===== src/rtl/aes_pkg.sv =====
// Shared AES byte-state constants and the ShiftRows source-index mapping.
// Row-major state order: index k = row*4 + column.
package aes_pkg;

    localparam int STATE_BYTES = 16;
    localparam int ROWS        = 4;
    localparam int COLS        = 4;

    // Source index of output position (row, col); 2-bit column arithmetic wraps mod 4.
    function automatic logic [3:0] sr_src_idx(
        input logic [1:0] row,
        input logic [1:0] col,
        input logic       inv
    );
        logic [1:0] src_col;
        src_col = inv ? (col - row) : (col + row);
        return {row, src_col};
    endfunction

endpackage


===== src/rtl/sr_bank.sv =====
// One 16x8 ping-pong state bank: synchronous write port, combinational indexed read port.
module sr_bank #(
    parameter int DW    = 8,
    parameter int DEPTH = 16
) (
    input  logic                     clk,
    input  logic                     we_i,
    input  logic [$clog2(DEPTH)-1:0] waddr_i,
    input  logic [DW-1:0]            wdata_i,
    input  logic [$clog2(DEPTH)-1:0] raddr_i,
    output logic [DW-1:0]            rdata_o
);

    // Contents are not reset; the full flags in the parent gate visibility.
    logic [DW-1:0] mem_q [DEPTH];

    always_ff @(posedge clk) begin
        if (we_i) begin
            mem_q[waddr_i] <= wdata_i;
        end
    end

    assign rdata_o = mem_q[raddr_i];

endmodule


===== src/rtl/shift_rows_serial.sv =====
// Byte-serial AES ShiftRows with ping-pong 16-byte banks.
// Optional macro SHIFT_ROWS_SERIAL_INV_EN adds the per-state 'inv' input (inverse ShiftRows).
module shift_rows_serial
    import aes_pkg::*;
#(
    parameter int DW = 8
) (
    input  logic          clk,
    input  logic          rst_n,
`ifdef SHIFT_ROWS_SERIAL_INV_EN
    input  logic          inv,
`endif
    input  logic          in_valid,
    output logic          in_ready,
    input  logic [DW-1:0] in_byte,
    output logic          out_valid,
    input  logic          out_ready,
    output logic [DW-1:0] out_byte,
    output logic          out_last
);

    localparam logic [3:0] LAST_IDX = 4'(STATE_BYTES - 1);

    logic       wr_bank_q, wr_bank_d;
    logic       rd_bank_q, rd_bank_d;
    logic [3:0] wr_cnt_q,  wr_cnt_d;
    logic [3:0] rd_cnt_q,  rd_cnt_d;
    logic [1:0] full_q,    full_d;

    logic          wr_fire, rd_fire;
    logic          rd_inv;
    logic [3:0]    rd_idx;
    logic [DW-1:0] bank_rdata [2];

    assign in_ready  = ~full_q[wr_bank_q];
    assign out_valid = full_q[rd_bank_q];
    assign wr_fire   = in_valid & in_ready;
    assign rd_fire   = out_valid & out_ready;

    // The read counter walks output positions; the mapping picks the source byte.
    assign rd_idx    = sr_src_idx(rd_cnt_q[3:2], rd_cnt_q[1:0], rd_inv);
    assign out_byte  = out_valid ? bank_rdata[rd_bank_q] : '0;
    assign out_last  = out_valid && (rd_cnt_q == LAST_IDX);

`ifdef SHIFT_ROWS_SERIAL_INV_EN
    logic [1:0] inv_q, inv_d;

    always_comb begin
        inv_d = inv_q;
        if (wr_fire && (wr_cnt_q == 4'd0)) begin
            inv_d[wr_bank_q] = inv;
        end
    end

    always_ff @(posedge clk or negedge rst_n) begin
        if (!rst_n) begin
            inv_q <= '0;
        end else begin
            inv_q <= inv_d;
        end
    end

    assign rd_inv = inv_q[rd_bank_q];
`else
    assign rd_inv = 1'b0;
`endif

    always_comb begin
        wr_bank_d = wr_bank_q;
        rd_bank_d = rd_bank_q;
        wr_cnt_d  = wr_cnt_q;
        rd_cnt_d  = rd_cnt_q;
        full_d    = full_q;
        if (wr_fire) begin
            wr_cnt_d = wr_cnt_q + 4'd1;
            if (wr_cnt_q == LAST_IDX) begin
                full_d[wr_bank_q] = 1'b1;
                wr_bank_d         = ~wr_bank_q;
            end
        end
        // Write only targets a non-full bank and read only a full one, so they never collide.
        if (rd_fire) begin
            rd_cnt_d = rd_cnt_q + 4'd1;
            if (rd_cnt_q == LAST_IDX) begin
                full_d[rd_bank_q] = 1'b0;
                rd_bank_d         = ~rd_bank_q;
            end
        end
    end

    always_ff @(posedge clk or negedge rst_n) begin
        if (!rst_n) begin
            wr_bank_q <= 1'b0;
            rd_bank_q <= 1'b0;
            wr_cnt_q  <= '0;
            rd_cnt_q  <= '0;
            full_q    <= '0;
        end else begin
            wr_bank_q <= wr_bank_d;
            rd_bank_q <= rd_bank_d;
            wr_cnt_q  <= wr_cnt_d;
            rd_cnt_q  <= rd_cnt_d;
            full_q    <= full_d;
        end
    end

    for (genvar b = 0; b < 2; b++) begin : g_bank
        sr_bank #(
            .DW    (DW),
            .DEPTH (STATE_BYTES)
        ) u_bank (
            .clk     (clk),
            .we_i    (wr_fire && (wr_bank_q == 1'(b))),
            .waddr_i (wr_cnt_q),
            .wdata_i (in_byte),
            .raddr_i (rd_idx),
            .rdata_o (bank_rdata[b])
        );
    end

endmodule


===== config.mk =====
export PLATFORM = asap7
export DESIGN_NAME = shift_rows_serial
export DESIGN_NICKNAME = d
export VERILOG_FILES = /design/src/rtl/aes_pkg.sv /design/src/rtl/sr_bank.sv /design/src/rtl/shift_rows_serial.sv
export SDC_FILE = /design/constraint.sdc
export NUM_CORES = 1
export LEC_CHECK = 0
export BUFFER_PORTS_ARGS = -buffer_cell BUFx3_ASAP7_75t_R
export CAP_MARGIN = 20
export CORE_ASPECT_RATIO = 1.75
export CORE_MARGIN = 0.75
export CORE_UTILIZATION = 52
export CORNER = TC
export DETAILED_ROUTE_END_ITERATION = 16
export GPL_TIMING_DRIVEN = 1
export PLACE_DENSITY = 0.74
export SETUP_SLACK_MARGIN = 50.0
export SKIP_LAST_GASP = 1
export SLEW_MARGIN = 20
export SYNTH_ARGS = -nofsm -noshare
export SYNTH_HDL_FRONTEND = slang
export SYNTH_SLANG_ARGS = --single-unit

===== constraint.sdc =====
# times in ps, capacitances in fF
create_clock -name clk -period 441 [get_ports clk]
set_input_delay 44.1 -clock clk [delete_from_list [all_inputs] [get_ports clk]]
set_output_delay 44.1 -clock clk [all_outputs]
set_load 3 [all_outputs]

==> results.yml <==
status:
  run_status: "complete, but fails checks"
  failed_checks: "setup timing"
grt:
  grt_use_m3_pct: 28.7
  grt_overflow_total: 0
  global_route.usage.m2_pct: 27.9
  grt_m4_usage_pct: 2.21
  grt_first_pass_wirelength_um: 6550
  grt_max_degree: 42
  number_of_global_route_vias_before_repair: 11096
  grtUsageTotal_pct: 12.8
  gr-max-usage-layer: "M3"
critical_path:
  worst-r2r-setup-slack_ps: 47
  crit_path_max_fanout: 12
  cp.arrival_ps: 434
  timing_worst_setup_path_type: "reg -> out"
  critPathCaptureType: "primary output"
  critPathRequiredTime_ps: 397
  startpoint_type: "flip-flop"
  worst_r2r_startpoint: "full_q[0]$_DFF_PN0_"
  reg2regPathDepth: 5
  crit-reg2reg-capture: "g_bank[0].u_bank.mem_q[9][7]$_DFFE_PP_"
route:
  detailedRoute.firstIterationViolations: 377
  detailroute.via_count: 12914
  drc_errors: 0
  drt-wirelength-per-cell_um: 2.77
  post_drt_via_cell_ratio: 8.00
  drt-pass1-iter-count: 4
  detail-route-antenna-nets: 0
  routed_wl_um: 4480
placed_design:
  gp_congestion: 0.611
  place_ws_ps: 29.6
  hpwlAfterDp_um: 2840
  placement.io_buffers: 22
min_path:
  timing.hold.worst_endpoint: "rd_cnt_q[0]$_DFFE_PN0P_"
  hold-path-cell-count: 3
  min-delay-path-class: "in -> reg"
  startpoint_of_the_tightest_hold_check_path: "out_ready"
synthesis:
  synth_seq_cells: 268
  yosys_warnings: 1
  avgSynthCellArea_um2: 0.129
  synth.cell_area_um2: 185
  synth_sequential_area_ratio_pct: 42.7
  syn_inst_count: 1433
  netlist_cell_types: 38
finish:
  antennaDiodeCount: 0
  ratio_of_cells_with_drive_above_1_in_the_final_layout_pct: 28.9
  syn_to_final_growth_pct: 6.21
  num-fill-cells: 1754
  final_net_count: 1435
clock_tree:
  clkLatencyLatePin_ps: 83
  cts.path.max_buffers: 3
  cts.reportedPaths.clkPinSlew_ps: 18
  clock_tree_from_tritoncts: "done"
  clk_root_buffer_cell: "BUFx8_ASAP7_75t_R"
  h-tree-depth: 1
  numClockSinks: 268
  cts-buffers-inserted: 15
sta:
  worst_clock_skew_ps: 7.23
  final_hold_fails: 0
  worst_slew_pin_slew_ps: 161
  timing_max_transition_violations_final: 0
  setup_viol: 8
  unrepaired_setup_endpoints_after_global_routing: "yes"
  period_share_pct: 108
  max_freq_ghz: 2.09
  timing.slew.headroom_pct: 49.7
  finalWorstPathRequiredPeriod_ps: 478
  finalWorstSetupSlack_ps: -37.3
floorplanning:
  die_w_um: 15.8
  die-height_um: 26.5
  core.rowCount: 92
  start_util_pct: 52.4
  total_die_area_um2: 418
  ioPinCount: 23
  core_region_area_um2: 354
flow_run:
  drv_cap: 0
pwr:
  pwr_density_cell_nw_per_um2: 20600
  leakagePower_nw: 177
  finalPower_mw: 4.06
  largest_vdd_supply_drop_mv: 6.65
==> registers in the layout, indices dropped and copies added, names as in the netlist <==
signal and flops:
rd_bank_q 1, wr_cnt_q 4, rd_cnt_q 4, wr_bank_q 1
g_bank.u_bank.mem_q 256, full_q 2
==> worst max-delay path: stages, from the launching register on <==
cell,delay [ps]
DFFASRHQNx1_ASAP7_75t_R,75
XOR2x2_ASAP7_75t_R,53
BUFx4f_ASAP7_75t_R,35
NAND2x1_ASAP7_75t_R,11
OA211x2_ASAP7_75t_R,38
OR4x1_ASAP7_75t_R,44
OA211x2_ASAP7_75t_R,41
AO21x2_ASAP7_75t_R,29
BUFx6f_ASAP7_75t_R,19
==> how the worst max path moves through the flow <==
stage	slack, ps	cells after the start	endpoint	from
final	-37	8	out_byte[2]	rd_cnt_q[1]$_DFFE_PN0P_
after global routing	-47	8	out_byte[2]	rd_cnt_q[1]$_DFFE_PN0P_
after CTS	-36	8	out_byte[1]	rd_cnt_q[1]$_DFFE_PN0P_
after detailed placement	30	8	out_byte[1]	rd_cnt_q[0]$_DFFE_PN0P_
after global placement	28	8	out_byte[1]	rd_cnt_q[0]$_DFFE_PN0P_
after floorplan	84	8	out_byte[5]	rd_cnt_q[1]$_DFFE_PN0P_
==> layout make-up <==
type                            instances  area [um^2]  share of cell area (%)
Multi-Input combinational cell        973         93.7                    47.6
Sequential cell                       268         79.2                    40.2
Timing Repair Buffer                   88         9.20                    4.67
Clock buffer                           23         5.72                    2.90
Tap cell                              184         5.37                    2.72
Inverter                               65         2.90                    1.47
Tie cell                               12        0.525                   0.267
Clock inverter                          2        0.292                   0.148
==> kinds of logic (layout without fill, tap and decap cells) <==
group | count (synthesis) | after routing | synth area share (%)
simple gates | 484 | 484 | 23.1
other cells | 1 | 12 | 0.0236
buf+inv | 192 | 178 | 6.89
compound gates | 474 | 474 | 26.0
xor+xnor | 14 | 15 | 1.23
flops | 268 | 268 | 42.7
==> per-layer routing <==
metal / wire length [um] / part of all wire [%]
M2: 1460 / 33
M3: 2380 / 53
M4: 497 / 11
M5: 133 / 3.0
M6: 0 / 0
M7: 0 / 0
==> per-stage QoR <==
| step | hold slack (ps) | cell area, um^2 | util [%] | std cells | setup TNS (ps) |
|---|---|---|---|---|---|
| floorplan | 22.9 | 186 | - | 1444 | 0 |
| global placement | 45.4 | 186 | 52.6 | 1554 | 0 |
| detailed placement | 45.2 | 186 | 52.6 | 1554 | 0 |
| CTS | 1.34 | 196 | 55.3 | 1606 | -234 |
| global route | 1.76 | 197 | 55.6 | 1615 | -331 |
| finish | 3.60 | 197 | 55.6 | 1615 | -256 |
==> layout by cell type, fill, tap and decap left out, drive strengths merged, types with 6 or more instances in the layout <==
cell	count
AND2	79
DFFASRHQN	12
AOI22	6
DFFHQN	256
OR3	6
AND4	10
TIEHI	12
OR4	12
INV	67
OR2	13
AOI21	14
OA211	69
XNOR2	13
NOR2	151
AO221	16
OA21	113
NAND2	170
AND3	38
AO21	236
BUF	111
==> Yosys cell counts, drive strengths merged <==
library cell / number / area share (%)
AOI22: 6 / 0.47
OR5: 5 / 0.31
AOI211: 5 / 0.47
AO221: 16 / 1.3
DFFASRHQN: 12 / 2.5
OR4: 12 / 0.66
OA211: 69 / 4.3
NOR2: 151 / 7.1
AO32: 2 / 0.13
AO21: 236 / 11
TIEHI: 1 / 0.024
AND4: 10 / 0.55
AOI221: 2 / 0.22
BUF: 127 / 5.4
OA31: 1 / 0.12
OAI22: 2 / 0.16
OA33: 1 / 0.079
AND2: 79 / 3.7
AO22: 1 / 0.071
XOR2: 2 / 0.18
INV: 65 / 1.5
AOI21: 14 / 0.88
XNOR2: 12 / 1.1
OAI21: 5 / 0.31
DFFHQN: 256 / 40
OR2: 13 / 0.61
AO31: 1 / 0.13
OR3: 6 / 0.28
NAND2: 170 / 8.0
AND3: 38 / 1.8
OA21: 113 / 6.2
==> report_power, final <==
part	internal [mW]	switching, mW
registers	1.20	0.191
logic	1.08	1.06
clock network	0.275	0.251
total	2.56	1.50
==> what timing repair did <==
| action | in CTS | in global routing |
|---|---|---|
| hold buffers | 3 | 0 |
| setup endpoints to repair | 9 | 12 |
| pin swaps | 5 | 7 |
| setup buffers | 17 | 9 |
| gates resized for setup | 38 | 8 |
| gates cloned | 7 | 0 |
| hold endpoints to repair | 12 | 0 |
Power figures use the tool's default switching activity.
